**config.mk**
```make
export PLATFORM = asap7
export DESIGN_NAME = hamming_secded_encoder_tx
export DESIGN_NICKNAME = d
export VERILOG_FILES = /design/src/rtl/hamming_secded_encoder_tx.sv
export SDC_FILE = /design/constraint.sdc
export NUM_CORES = 1
export LEC_CHECK = 0
export BUFFER_PORTS_ARGS = -buffer_cell BUFx2_ASAP7_75t_R
export CORE_UTILIZATION = 51
export CORNER = BC
export CTS_CLUSTER_DIAMETER = 30
export DETAILED_ROUTE_END_ITERATION = 6
export HOLD_SLACK_MARGIN = 8.0
export PLACE_DENSITY_LB_ADDON = 0.15
export SLEW_MARGIN = 25
export SYNTH_ARGS = -nofsm -noshare
export SYNTH_HDL_FRONTEND = slang
export SYNTH_SLANG_ARGS = --single-unit
```
**constraint.sdc**
```tcl
# times in ps, capacitances in fF
create_clock -name clk -period 310 [get_ports clk]
set_input_delay 46.5 -clock clk [delete_from_list [all_inputs] [get_ports clk]]
set_output_delay 46.5 -clock clk [all_outputs]
set_load 2 [all_outputs]
```
**src/rtl/hamming_secded_encoder_tx.sv**
```systemverilog
// rtl/hamming_secded_encoder_tx.sv - streaming SECDED (8,4) encoder with 2-entry output FIFO
// Optional build macro: HAMMING_ERR_INJECT_EN (XOR inj_mask into the stored codeword)
module hamming_secded_encoder_tx (
    input  logic        clk,
    input  logic        rst,
    input  logic [3:0]  in_data,
    input  logic        in_valid,
    output logic        in_ready,
    input  logic [7:0]  inj_mask,
    output logic [7:0]  out_data,
    output logic        out_valid,
    input  logic        out_ready,
    output logic [15:0] tx_count
);

    logic [7:0]  enc_word;
    logic [7:0]  wr_word;
    logic        push;
    logic        pop;

    logic [7:0]  mem0_q, mem0_d;
    logic [7:0]  mem1_q, mem1_d;
    logic        wr_ptr_q, wr_ptr_d;
    logic        rd_ptr_q, rd_ptr_d;
    logic [1:0]  count_q, count_d;
    logic [15:0] tx_count_q, tx_count_d;

    // Bit positions match the downstream syndrome checker's layout.
    always_comb begin
        enc_word    = 8'h00;
        enc_word[3] = in_data[0];
        enc_word[5] = in_data[1];
        enc_word[6] = in_data[2];
        enc_word[7] = in_data[3];
        enc_word[2] = in_data[0] ^ in_data[1] ^ in_data[3];
        enc_word[1] = in_data[0] ^ in_data[2] ^ in_data[3];
        enc_word[4] = in_data[1] ^ in_data[2] ^ in_data[3];
        enc_word[0] = ^enc_word[7:1];
    end

`ifdef HAMMING_ERR_INJECT_EN
    assign wr_word = enc_word ^ inj_mask;
`else
    logic unused_inj_mask;
    assign unused_inj_mask = ^inj_mask;
    assign wr_word = enc_word;
`endif

    assign in_ready  = !rst && (count_q != 2'd2);
    assign out_valid = (count_q != 2'd0);
    assign out_data  = out_valid ? (rd_ptr_q ? mem1_q : mem0_q) : 8'h00;
    assign tx_count  = tx_count_q;

    assign push = in_valid && in_ready;
    assign pop  = out_valid && out_ready;

    always_comb begin
        mem0_d     = mem0_q;
        mem1_d     = mem1_q;
        wr_ptr_d   = wr_ptr_q ^ push;
        rd_ptr_d   = rd_ptr_q ^ pop;
        count_d    = count_q + {1'b0, push} - {1'b0, pop};
        tx_count_d = tx_count_q + {15'd0, pop};
        if (push) begin
            if (wr_ptr_q) begin
                mem1_d = wr_word;
            end else begin
                mem0_d = wr_word;
            end
        end
    end

    always_ff @(posedge clk or posedge rst) begin
        if (rst) begin
            mem0_q     <= 8'h00;
            mem1_q     <= 8'h00;
            wr_ptr_q   <= 1'b0;
            rd_ptr_q   <= 1'b0;
            count_q    <= 2'd0;
            tx_count_q <= 16'h0000;
        end else begin
            mem0_q     <= mem0_d;
            mem1_q     <= mem1_d;
            wr_ptr_q   <= wr_ptr_d;
            rd_ptr_q   <= rd_ptr_d;
            count_q    <= count_d;
            tx_count_q <= tx_count_d;
        end
    end

endmodule

```
# Yosys cells after proc, flatten, opt, wreduce, memory -nomap -nowiden
# Cells that the tools add are included.
# Widths: inputs -> output; s select.
[classes]
mux = 2
reduce_logical = 8
addsub = 3
n_eq_ne = 1
bitwise = 9
[ops]
columns = ["op", "n"]
rows = [
  ["$add 16x1->16", 1],
  ["$mux 8", 2],
  ["$xor 1x1->1", 8],
  ["$reduce_xor 7->1", 1],
  ["$reduce_and 2->1", 2],
  ["$logic_and 1x1->1", 3],
  ["$add 2x1->2", 1],
  ["$ne 2x2->1 const B", 1],
  ["$reduce_bool 2->1", 1],
  ["$sub 2x1->2", 1],
  ["$logic_not 1->1", 1],
  ["$not 1->1", 1],
]
[word_totals]
inputBits = 16
word_cells = 29
output_inout_bits = 26
ff_bits = 36

# Logic depth before layout (Yosys ltp)
# Gate-level depths: netlist of the first run.
[logic_depth]
word_depth = 5
depth_mapped = 5
depth_no_buf = 4

# Worst setup path before layout of the first run
# Ideal clock, no wire load.
[synth_timing]
path_type = "in2reg"
from = "in rst"
to = "reg count_q[1]"
cell_stages = 5
arrival_ps = 241.6
setup_ps = 5.9
n_path_buf = 1
setup_slack_ps = 62.5
required_ps = 304.1
path_cell_list = "INVx1 OA211x2 BUFx2 AND2x2 OA211x2"
[synth_between]
elab_chain_len = 5
[synth_lines]
columns = ["element", "line", "rtl"]
rows = [
  ["start, declared", "5", "input logic rst,"],
  ["$logic_not 1->1 (no line)", "n/a", ""],
  ["$logic_and 1x1->1", "49", "assign in_ready = !rst && (count_q != 2'd2);"],
  ["$logic_and 1x1->1", "54", "assign push = in_valid && in_ready;"],
  ["$add 2x1->2", "62", "count_d = count_q + {1'b0, push} - {1'b0, pop};"],
  ["$sub 2x1->2", "62", ""],
  ["via count_d[1]", "25", "logic [1:0] count_q, count_d;"],
  ["end signal, assigned", "86", "count_q <= count_d;"],
  ["end, declared", "25", ""],
]
# The timed path passes the listed nets, and every way through them passes these cells.
# A chain may end at the register's enable or synchronous reset.

# Final worst setup path of the first run
[layout_timing]
from = "reg count_q[0]"
to = "out out_data[1]"
[layout_between]
elab_chain_len = 2
[layout_lines]
columns = ["element", "line", "rtl"]
rows = [
  ["$reduce_bool 2->1", "50", "assign out_valid = (count_q != 2'd0);"],
  ["$mux 8", "51", "assign out_data = out_valid ? (rd_ptr_q ? mem1_q : mem0_q) : 8'h00;"],
  ["end, declared", "10", "output logic [7:0] out_data,"],
]
# No other way between the ends.

==> run_results.csv, run 1 <==
group,metric,value,unit
place,numPortBuffers,33,
floorplan,die_y,9.39,um
global_route,grt_max_degree,38,
clock_tree,cts_resized,0,
cells_and_area,register_area,13.6,um^2
route,postRouteAntennaNets,0,
synthesis,ys_seq_elements,36,
synthesis,yosys-top-cells-area,"DFFASRHQNx1 (49%), XNOR2x2 (8.6%), INVx1 (5.3%), OA211x2 (4.2%), OR3x1 (4.1%)",
synthesis,synth_cell_types,25,
synthesis,synth_comb_area_leader,"simple AND/OR/NAND/NOR gates",
worst_setup_path,critPathCaptureType,"output pin",
timing,hold_violations,0,
route,routed.top_layer,"M5",
power_and_ir_drop,swShare,0.359,
synthesis,yosys.area.top_type,"DFFASRHQNx1",
synthesis,synth-warning-count,1,
synthesis,synthAdderAreaFrac,0,
worst_setup_path,worstPathCellList,"AND2x2, INVx1, OA211x2, BUFx2",
clock_tree,htree_levels,2,
timing,slew_violations,0,
worst_setup_path,startpoint_type,"flip-flop",
global_route,grt_pass1_wl,772,um
synthesis,avgSynthCellArea,0.151,um^2
route,wl_m2,170,um
floorplan,io_pins,42,
floorplan,fp.coreArea,53.5,um^2
floorplan,rows,27,
timing,setup_viol,0,
worst_hold_path,whs_path_depth,2,
route,drt_iter0_markers,55,
power_and_ir_drop,p_seq_frac,0.470,
timing,layout_setup_ws,72.4,ps
global_route,grt.total_usage,0.0695,
timing,max_clock_freq,4210,MHz
worst_setup_path,worstPathArrival,191,ps
clock_tree,root_buffer,"BUFx2",
synthesis,synth_top_area_share,0.490,
clock_tree,cts_sinks,36,
timing,rsz0062_at_grt,"no",
power_and_ir_drop,pwr-share-clk,0.143,
worst_hold_path,min_to,"mem0_q[7]",
worst_setup_path,cpPeakStageDelay,54,ps
timing,period_needed,238,ps
route,remaining_drc_errors,0,
worst_setup_path,crit_required,264,ps
floorplan,start_util,0.520,
clock_tree,cts_inserted_buffers,5,
timing,finalCritPeriodShare,0.766,
clock_tree,clk_latency,38,ps
route,wl_per_cell,1.51,um
timing,fin_skew,3.98,ps
cells_and_area,num_antenna_cells,0,
worst_setup_path,critPathTopFamily,"flip-flops",
synthesis,synth-seq-area-share,0.490,
timing,fin_tns_setup,0,ps
power_and_ir_drop,intPower,481,uW
worst_setup_path,worst_r2r_endpoint,"tx_count[15]",
worst_setup_path,reg2reg_from,"tx_count[1]",
worst_setup_path,critPathSlowestCell,"DFFASRHQNx1",
global_route,grt-ovfl-total,0,
run_status,status,"finished, final reports clean",
power_and_ir_drop,p_comb_frac,0.387,
worst_setup_path,r2r_cells,4,
timing,slew_headroom,0.661,
cells_and_area,multiInputGateArea,12.0,um^2
cells_and_area,synthToLayoutAreaGrowth,20.3,%
timing,max_slew.worst_pin.slew,108,ps
route,routed_wl,462,um
clock_tree,clockBufferDepth,2,
cells_and_area,layout-drive-gt1-share,0.349,
route,via_per_inst,5.96,
route,first_pass_iters,4,
cells_and_area,nNetsFinal,268,
synthesis,synth-xor-area-share,0.129,
power_and_ir_drop,ir_drop,3.89,mV
clock_tree,cts_tree,"built",
floorplan,die_w,9.39,um
synthesis,netlist_area,27.8,um^2
worst_setup_path,worstSetupPathType,"reg2out",
clock_tree,postCtsSetupBuffers,0,
worst_setup_path,r2r_slack,97,ps
power_and_ir_drop,p_per_area,22400,mW/mm^2
worst_setup_path,crit_fanout,10,
power_and_ir_drop,leakage,0.0158,uW
route,wl_m4,33,um
place,gp_congestion,0.502,
clock_tree,clk_pin_slew_worst_paths,24,ps
clock_tree,postCtsHoldBufs,0,
power_and_ir_drop,power.total,751,uW
route,vias,1823,
worst_hold_path,hp-start,"in_data[3]",
global_route,grt_pass1_vias,1710,
power_and_ir_drop,power_switching,270,uW
place,dp_slack,101,ps
cells_and_area,fill_cells,341,
worst_setup_path,critPathBufInv,2,
job,maxCapViolCount,0,
floorplan,dieArea,88.1,um^2
synthesis,synth_compound_area_frac,0.148,
route,m3_length,239,um
place,dp_hpwl,324,um
synthesis,postSynthCellCount,184,
worst_hold_path,min_path_type,"in2reg",
synthesis,synth-simple-area-share,0.155,
[metal layers]
metal / global-route usage / vias up
M3: 0.139 / 92
M6: 0 / 0
M2: 0.148 / 1017
M4: 0.0279 / 25
M1: - / 689
M7: 0 / -
M5: 0.0258 / 0
[state kept, by name (all words and copies together), names as in the netlist]
signal and count:
tx_count 16, count_q 2, mem0_q 8, wr_ptr_q 1, rd_ptr_q 1, mem1_q 8
[worst max path at each step]
stage	from	to	slack, ps	cells past startpoint
after floorplan	rst	count_q[1]	62	5
after global placement	tx_count[1]	tx_count[15]	101	4
after detailed placement	out_ready	tx_count[15]	101	5
after CTS	count_q[0]	out_data[1]	71	4
after global routing	count_q[0]	out_data[1]	65	4
final	count_q[0]	out_data[1]	72	4
[layout make-up]
class / instances / share of cell area
well taps: 54 / 0.0470
clock buffers: 7 / 0.0213
multi-input cells: 105 / 0.358
flip-flops and latches: 36 / 0.407
inverters: 34 / 0.0444
tie cells: 36 / 0.0470
repair buffers: 34 / 0.0744
[Yosys cell counts]
cell type    count
NOR2x1           1
OR5x1            3
NAND2x1         10
BUFx2            7
XOR2x2           3
XNOR2x1          4
OR2x2            2
OR3x2            1
OAI21x1          6
AO21x1           6
INVx1           34
NOR3x1           1
BUFx6f           1
XNOR2x2         15
OR4x2            1
OA211x2         10
OR3x1           13
TIEHIx1          1
AND3x1           5
OR4x1            5
AO211x2          1
DFFASRHQNx1     36
OA21x2          10
AND2x2           4
AOI21x1          4
[power by group through the flow]
stage | clock network, uW | logic (uW) | registers [uW]
after floorplan | 0 | 262 | 323
after global placement | 0 | 290 | 357
after detailed placement | 0 | 292 | 358
after CTS | 109 | 293 | 353
after global routing | 113 | 305 | 360
final | 107 | 291 | 353
[worst register-to-register path, stage by stage (launching register included)]
cell and delay [ps]:
DFFASRHQNx1 54, OR4x1 29, OR4x1 51, OR5x1 45, XNOR2x2 23
[per-stage QoR]
| step | util | std cells | hold WS [ps] | cell area, um^2 |
|---|---|---|---|---|
| after global routing | 0.626 | 306 | 23.8 | 33.5 |
| final | 0.626 | 306 | 25.6 | 33.5 |
| after detailed placement | 0.612 | 299 | 37.9 | 32.8 |
| after floorplan | - | 219 | 36.9 | 29.4 |
| after global placement | 0.612 | 299 | 37.8 | 32.8 |
| after CTS | 0.626 | 306 | 24.9 | 33.5 |
[cell usage in the layout, fill, tap and decap left out]
cell | Yosys | routed
BUFx2 | 7 | 38
DFFASRHQNx1 | 36 | 36
TIEHIx1 | 1 | 36
INVx1 | 34 | 34
XNOR2x2 | 15 | 15
OR3x1 | 13 | 13
OA211x2 | 10 | 10
NAND2x1 | 10 | 10
OA21x2 | 10 | 10
AO21x1 | 6 | 6
OAI21x1 | 6 | 6
AND3x1 | 5 | 5
OR4x1 | 5 | 5
AOI21x1 | 4 | 4
AND2x2 | 4 | 4
XNOR2x1 | 4 | 4
XOR2x2 | 3 | 3
OR5x1 | 3 | 3
OR2x2 | 2 | 2
BUFx8 | 0 | 2
AO211x2 | 1 | 1
NOR2x1 | 1 | 1
NOR3x1 | 1 | 1
OR3x2 | 1 | 1
OR4x2 | 1 | 1
BUFx3 | 0 | 1
[logic make-up (layout without fill, tap and decap cells)]
kind of cell | after synthesis | count (layout)
simple gates | 46 | 46
buf+inv | 42 | 75
compound gates | 37 | 37
xor+xnor | 22 | 22
other cells | 1 | 36
flops | 36 | 36
No activity file was read; power rests on OpenSTA's default activity.
==> inputs of run 2 (changes only) <==
==> constraint.sdc (replaced) <==
# times in ps, capacitances in fF
create_clock -name clk -period 230 [get_ports clk]
set_input_delay 34.5 -clock clk [delete_from_list [all_inputs] [get_ports clk]]
set_output_delay 34.5 -clock clk [all_outputs]
set_load 2 [all_outputs]
==> run 2 against run 1 <==
  * Global-route usage shrank 0.37 points
  * Critical endpoint is now out_data[0]
  * Flip-flop and latch count is the same
  * Worst hold slack lost 12 ps
  * Largest power group is now combinational logic
  * Power grew 36%
  * Highest routed layer unchanged
==> run_results.csv, run 2 (same netlist as run 1, synthesis figures left out) <==
group,metric,value,unit
run_status,status,"finished, final reports clean",
worst_setup_path,worstPathArrival,186,ps
place,place_area,33.1,um^2
power_and_ir_drop,ir_drop,6.99,mV
power_and_ir_drop,p_comb_frac,0.437,
route,first_pass_iters,2,
place,dp_hpwl,322,um
clock_tree,cts_tree,"built",
clock_tree,clk_pin_slew_worst_paths,25,ps
power_and_ir_drop,p_per_area,30000,mW/mm^2
power_and_ir_drop,leakage,0.0163,uW
power_and_ir_drop,swShare,0.358,
timing,setup_viol,0,
route,m3_length,222,um
global_route,grt_pass1_wl,742,um
job,maxCapViolCount,0,
timing,fin_skew,4.27,ps
place,gp_congestion,0.508,
clock_tree,clockBufferDepth,2,
cells_and_area,mostFrequentLayoutCells,"BUFx2 (40), DFFASRHQNx1 (36), TIEHIx1 (36)",
cells_and_area,num_antenna_cells,0,
route,wl_m4,39,um
clock_tree,htree_levels,2,
global_route,grt.total_usage,0.0658,
worst_setup_path,worstSetupPathType,"reg2out",
worst_setup_path,reg2reg_from,"tx_count[1]",
route,vias,1816,
worst_setup_path,r2r_cells,4,
route,postRouteAntennaNets,0,
power_and_ir_drop,pwr-share-clk,0.134,
worst_hold_path,whs_path_depth,2,
floorplan,die_w,9.39,um
cells_and_area,fill_cells,310,
cells_and_area,design_area,34.0,um^2
timing,slew_violations,0,
floorplan,start_util,0.520,
power_and_ir_drop,power_switching,365,uW
floorplan,rows,27,
worst_setup_path,critPathCaptureType,"output pin",
place,numPortBuffers,33,
global_route,grt-ovfl-total,0,
worst_setup_path,crit_required,196,ps
timing,max_clock_freq,4540,MHz
route,drt_iter0_markers,42,
power_and_ir_drop,intPower,654,uW
worst_setup_path,startpoint_type,"flip-flop",
clock_tree,cts_resized,0,
timing,period_needed,220,ps
floorplan,die_y,9.39,um
global_route,grt_pass1_vias,1709,
worst_setup_path,crit_fanout,10,
timing,finalCritPeriodShare,0.957,
worst_hold_path,min_path_type,"in2reg",
route,via_per_inst,5.80,
timing,slew_headroom,0.748,
timing,fin_tns_setup,0,ps
cells_and_area,nNetsFinal,274,
worst_setup_path,r2r_slack,23,ps
route,wl_m2,167,um
worst_setup_path,worst_r2r_endpoint,"tx_count[15]",
route,remaining_drc_errors,0,
clock_tree,root_buffer,"BUFx2",
timing,rsz0062_at_grt,"no",
global_route,grt_max_degree,38,
clock_tree,cts_inserted_buffers,5,
power_and_ir_drop,p_seq_frac,0.430,
cells_and_area,layout-drive-gt1-share,0.371,
timing,hold_violations,0,
worst_hold_path,hp-start,"in_data[2]",
floorplan,dieArea,88.1,um^2
cells_and_area,synthToLayoutAreaGrowth,22.2,%
clock_tree,clk_latency,38,ps
worst_hold_path,min_to,"mem0_q[6]",
floorplan,fp.coreArea,53.5,um^2
timing,max_slew.worst_pin.slew,80.6,ps
cells_and_area,layout_commonest_cell,"BUFx2",
cells_and_area,largest_register_ff_count,16,
route,routed_wl,449,um
clock_tree,cts_sinks,36,
route,wl_per_cell,1.43,um
floorplan,io_pins,42,
-- run 2: metal layers --
metal  global-route usage  share of wire
M2                  0.134           0.37
M3                  0.134           0.49
M4                 0.0289          0.087
M5                 0.0248          0.042
M6                      0              0
M7                      0              0
-- run 2: through the flow --
step	hold WS, ps	power, uW	util	setup WS, ps	cells
global route	11.9	1060	0.635	2.72	313
finish	13.5	1020	0.635	9.89	313
floorplan	36.9	789	-	45.2	219
CTS	12.7	1020	0.632	4.19	311
global placement	37.7	885	0.619	26.1	303
detailed placement	38.0	890	0.619	25.3	303
-- run 2: final cells by class --
class,count,area [um^2],area share
Inverter,34,1.50,0.0442
Tie cell,36,1.57,0.0463
Tap cell,54,1.57,0.0463
Clock buffer,8,0.685,0.0202
Sequential cell,36,13.6,0.401
Multi-Input combinational cell,105,12.0,0.353
Timing Repair Buffer,40,3.02,0.0888
-- run 2: worst max path at each step --
stage / to / slack [ps] / depth (start not counted) / from
after CTS: out_data[4] / 4 / 4 / count_q[0]
after global routing: out_data[4] / 3 / 4 / count_q[1]
final: out_data[0] / 10 / 4 / count_q[1]
after detailed placement: tx_count[15] / 25 / 4 / tx_count[1]
after floorplan: count_q[1] / 45 / 5 / rst
after global placement: tx_count[15] / 26 / 4 / tx_count[1]
-- run 2: power by group through the flow --
stage                     logic, uW  clock network (uW)  registers [uW]
final                           445                 136             438
after global routing            468                 143             445
after CTS                       444                 137             439
after global placement          440                   0             445
after detailed placement        443                   0             447
after floorplan                 353                   0             435
-- run 2: critical path, cell delays in order (launching register included) --
cell	delay, ps
DFFASRHQNx1	53
AND2x2	21
INVx1	21
OA211x2	35
BUFx2	16
-- run 2: what timing repair did --
| action | CTS | global route |
|---|---|---|
| hold buffers | 0 | 0 |
| endpoints found under the setup margin | 0 | 8 |
| setup buffers | 0 | 2 |
==> inputs of run 3 (changes only) <==
--- a/config.mk
+++ b/config.mk
@@ -11,7 +11,7 @@
 export CTS_CLUSTER_DIAMETER = 30
 export DETAILED_ROUTE_END_ITERATION = 6
 export HOLD_SLACK_MARGIN = 8.0
-export PLACE_DENSITY_LB_ADDON = 0.15
+export PLACE_DENSITY = 0.76
 export SLEW_MARGIN = 25
 export SYNTH_ARGS = -nofsm -noshare
 export SYNTH_HDL_FRONTEND = slang
==> run 3 against run 2 <==
  * Clock skew is 1.0 ps lower
  * Utilization fell by 0.19 points
  * Register-to-register slack barely moved
  * Power increased by 0.46%
  * Sequential power up 2%
  * Critical path type unchanged
  * Largest cell class unchanged
==> run_results.csv, run 3 (same netlist as run 1, synthesis figures left out) <==
group,metric,value,unit
timing,slew_violations,0,
global_route,grt_pass1_vias,1782,
global_route,use_m3,0.139,
route,via_per_inst,5.74,
global_route,grt_use_m4,0.0317,
floorplan,io_pins,42,
timing,hold_violations,0,
cells_and_area,utilization,0.633,
worst_setup_path,startpoint_type,"flip-flop",
worst_setup_path,cpPeakStageDelay,53,ps
worst_hold_path,min_to,"mem0_q[5]",
power_and_ir_drop,leakage,0.0162,uW
floorplan,dieArea,88.1,um^2
timing,period_needed,218,ps
clock_tree,htree_levels,2,
clock_tree,cts_inserted_buffers,5,
worst_setup_path,critPathTopFamily,"flip-flops",
worst_setup_path,critPathSlowestCell,"DFFASRHQNx1",
worst_setup_path,critPathCaptureType,"output pin",
floorplan,fp.coreArea,53.5,um^2
global_route,use_m2,0.132,
place,numPortBuffers,33,
route,drt_iter0_markers,43,
global_route,grt.total_usage,0.0673,
worst_setup_path,r2r_cells,4,
floorplan,start_util,0.520,
route,wl_per_cell,1.47,um
route,vias,1786,
floorplan,die_y,9.39,um
route,postRouteAntennaNets,0,
place,place_area,33.1,um^2
clock_tree,cts_sinks,36,
cells_and_area,largest_register_ff_count,16,
timing,max_clock_freq,4590,MHz
clock_tree,clk_pin_slew_worst_paths,25,ps
timing,max_slew.worst_pin.slew,83.6,ps
place,dp_hpwl,336,um
worst_setup_path,crit_fanout,10,
power_and_ir_drop,ir_drop,4.55,mV
worst_setup_path,crit_required,196,ps
clock_tree,clockBufferDepth,2,
cells_and_area,instances_no_fill,311,
clock_tree,root_buffer,"BUFx2",
route,routed_wl,457,um
worst_setup_path,reg2reg_from,"tx_count[1]",
cells_and_area,synthToLayoutAreaGrowth,21.8,%
place,gp_congestion,0.498,
floorplan,die_w,9.39,um
cells_and_area,design_area,33.9,um^2
worst_setup_path,worstSetupPathType,"reg2out",
worst_setup_path,worst_r2r_endpoint,"tx_count[15]",
global_route,grt-ovfl-total,0,
run_status,status,"finished, final reports clean",
global_route,busiest_layer,"M3",
timing,setup_viol,0,
power_and_ir_drop,p_per_area,30200,mW/mm^2
worst_setup_path,critPathBufInv,2,
cells_and_area,layout_commonest_cell,"BUFx2",
global_route,grt_pass1_wl,744,um
worst_hold_path,hp-start,"in_data[1]",
worst_hold_path,whs_path_depth,2,
cells_and_area,num_antenna_cells,0,
cells_and_area,nNetsFinal,273,
cells_and_area,mostFrequentLayoutCells,"BUFx2 (39), DFFASRHQNx1 (36), TIEHIx1 (36)",
timing,rsz0062_at_grt,"no",
floorplan,rows,27,
global_route,grt_max_degree,38,
route,remaining_drc_errors,0,
clock_tree,clk_latency,39,ps
timing,fin_skew,3.26,ps
timing,slew_headroom,0.739,
clock_tree,cts_resized,0,
job,maxCapViolCount,0,
timing,whs,13.9,ps
worst_setup_path,worstPathCellList,"AND2x2, INVx1, OA211x2, BUFx2",
worst_hold_path,min_path_type,"in2reg",
timing,finalCritPeriodShare,0.947,
timing,fin_tns_setup,0,ps
cells_and_area,layout-drive-gt1-share,0.366,
worst_setup_path,worstPathArrival,183,ps
place,dp.cells,303,
route,first_pass_iters,4,
clock_tree,cts_tree,"built",
worst_setup_path,r2r_slack,23,ps
run 3: changes by cell type in the layout (fill, tap and decap cells not counted):
cell / change
BUFx12: +1
BUFx2: -1
BUFx3: -1
BUFx8: -1
run 3: worst max path at each step:
stage                           start            to  slack (ps)  cells after the start
after CTS                  count_q[0]   out_data[6]           5                      4
after floorplan                   rst    count_q[1]          45                      5
after global routing       count_q[1]   out_data[6]           4                      4
after global placement    tx_count[1]  tx_count[15]          26                      4
after detailed placement  tx_count[1]  tx_count[15]          25                      4
final                      count_q[1]   out_data[4]          12                      4
run 3: metrics by stage:
stage	power, uW	setup WS (ps)
2_1_floorplan	789	45.2
3_3_place_gp	884	25.8
3_5_place_dp	892	25.5
4_1_cts	1030	5.48
5_1_grt	1060	4.17
6_report	1020	12.1
run 3: worst reg2reg max path, stage by stage, from the launching register on:
cell         delay (ps)
DFFASRHQNx1          54
OR4x1                29
OR4x1                48
OR5x1                43
XNOR2x2              23
run 3: power by group:
part | switching, uW | internal, uW | total (uW)
sequential | 87.1 | 360 | 447
combinational | 204 | 233 | 437
clock | 76.1 | 64.1 | 140
total | 367 | 657 | 1020
run 3: timing repair:
item / 4_1_cts / 5_1_grt
setup endpoints to repair: 0 / 7
hold buffers: 0 / 0
hold endpoints to repair: 0 / 0
setup buffers: 0 / 1
run 3: layout make-up:
| class | count | area (um^2) |
|---|---|---|
| clock buffers | 7 | 0.671 |
| fillers | 299 | 19.6 |
| inverters | 34 | 1.50 |
| multi-input cells | 105 | 12.0 |
| flip-flops and latches | 36 | 13.6 |
| well taps | 54 | 1.57 |
| tie cells | 36 | 1.57 |
| repair buffers | 39 | 2.93 |
run 3: layer usage:
metal / routed length, um / up-vias / share of wire
M1: - / 701 / -
M2: 158 / 976 / 0.35
M3: 232 / 87 / 0.51
M4: 48 / 22 / 0.11
M5: 17 / 0 / 0.037
M6: 0 / 0 / 0
M7: 0 / - / 0
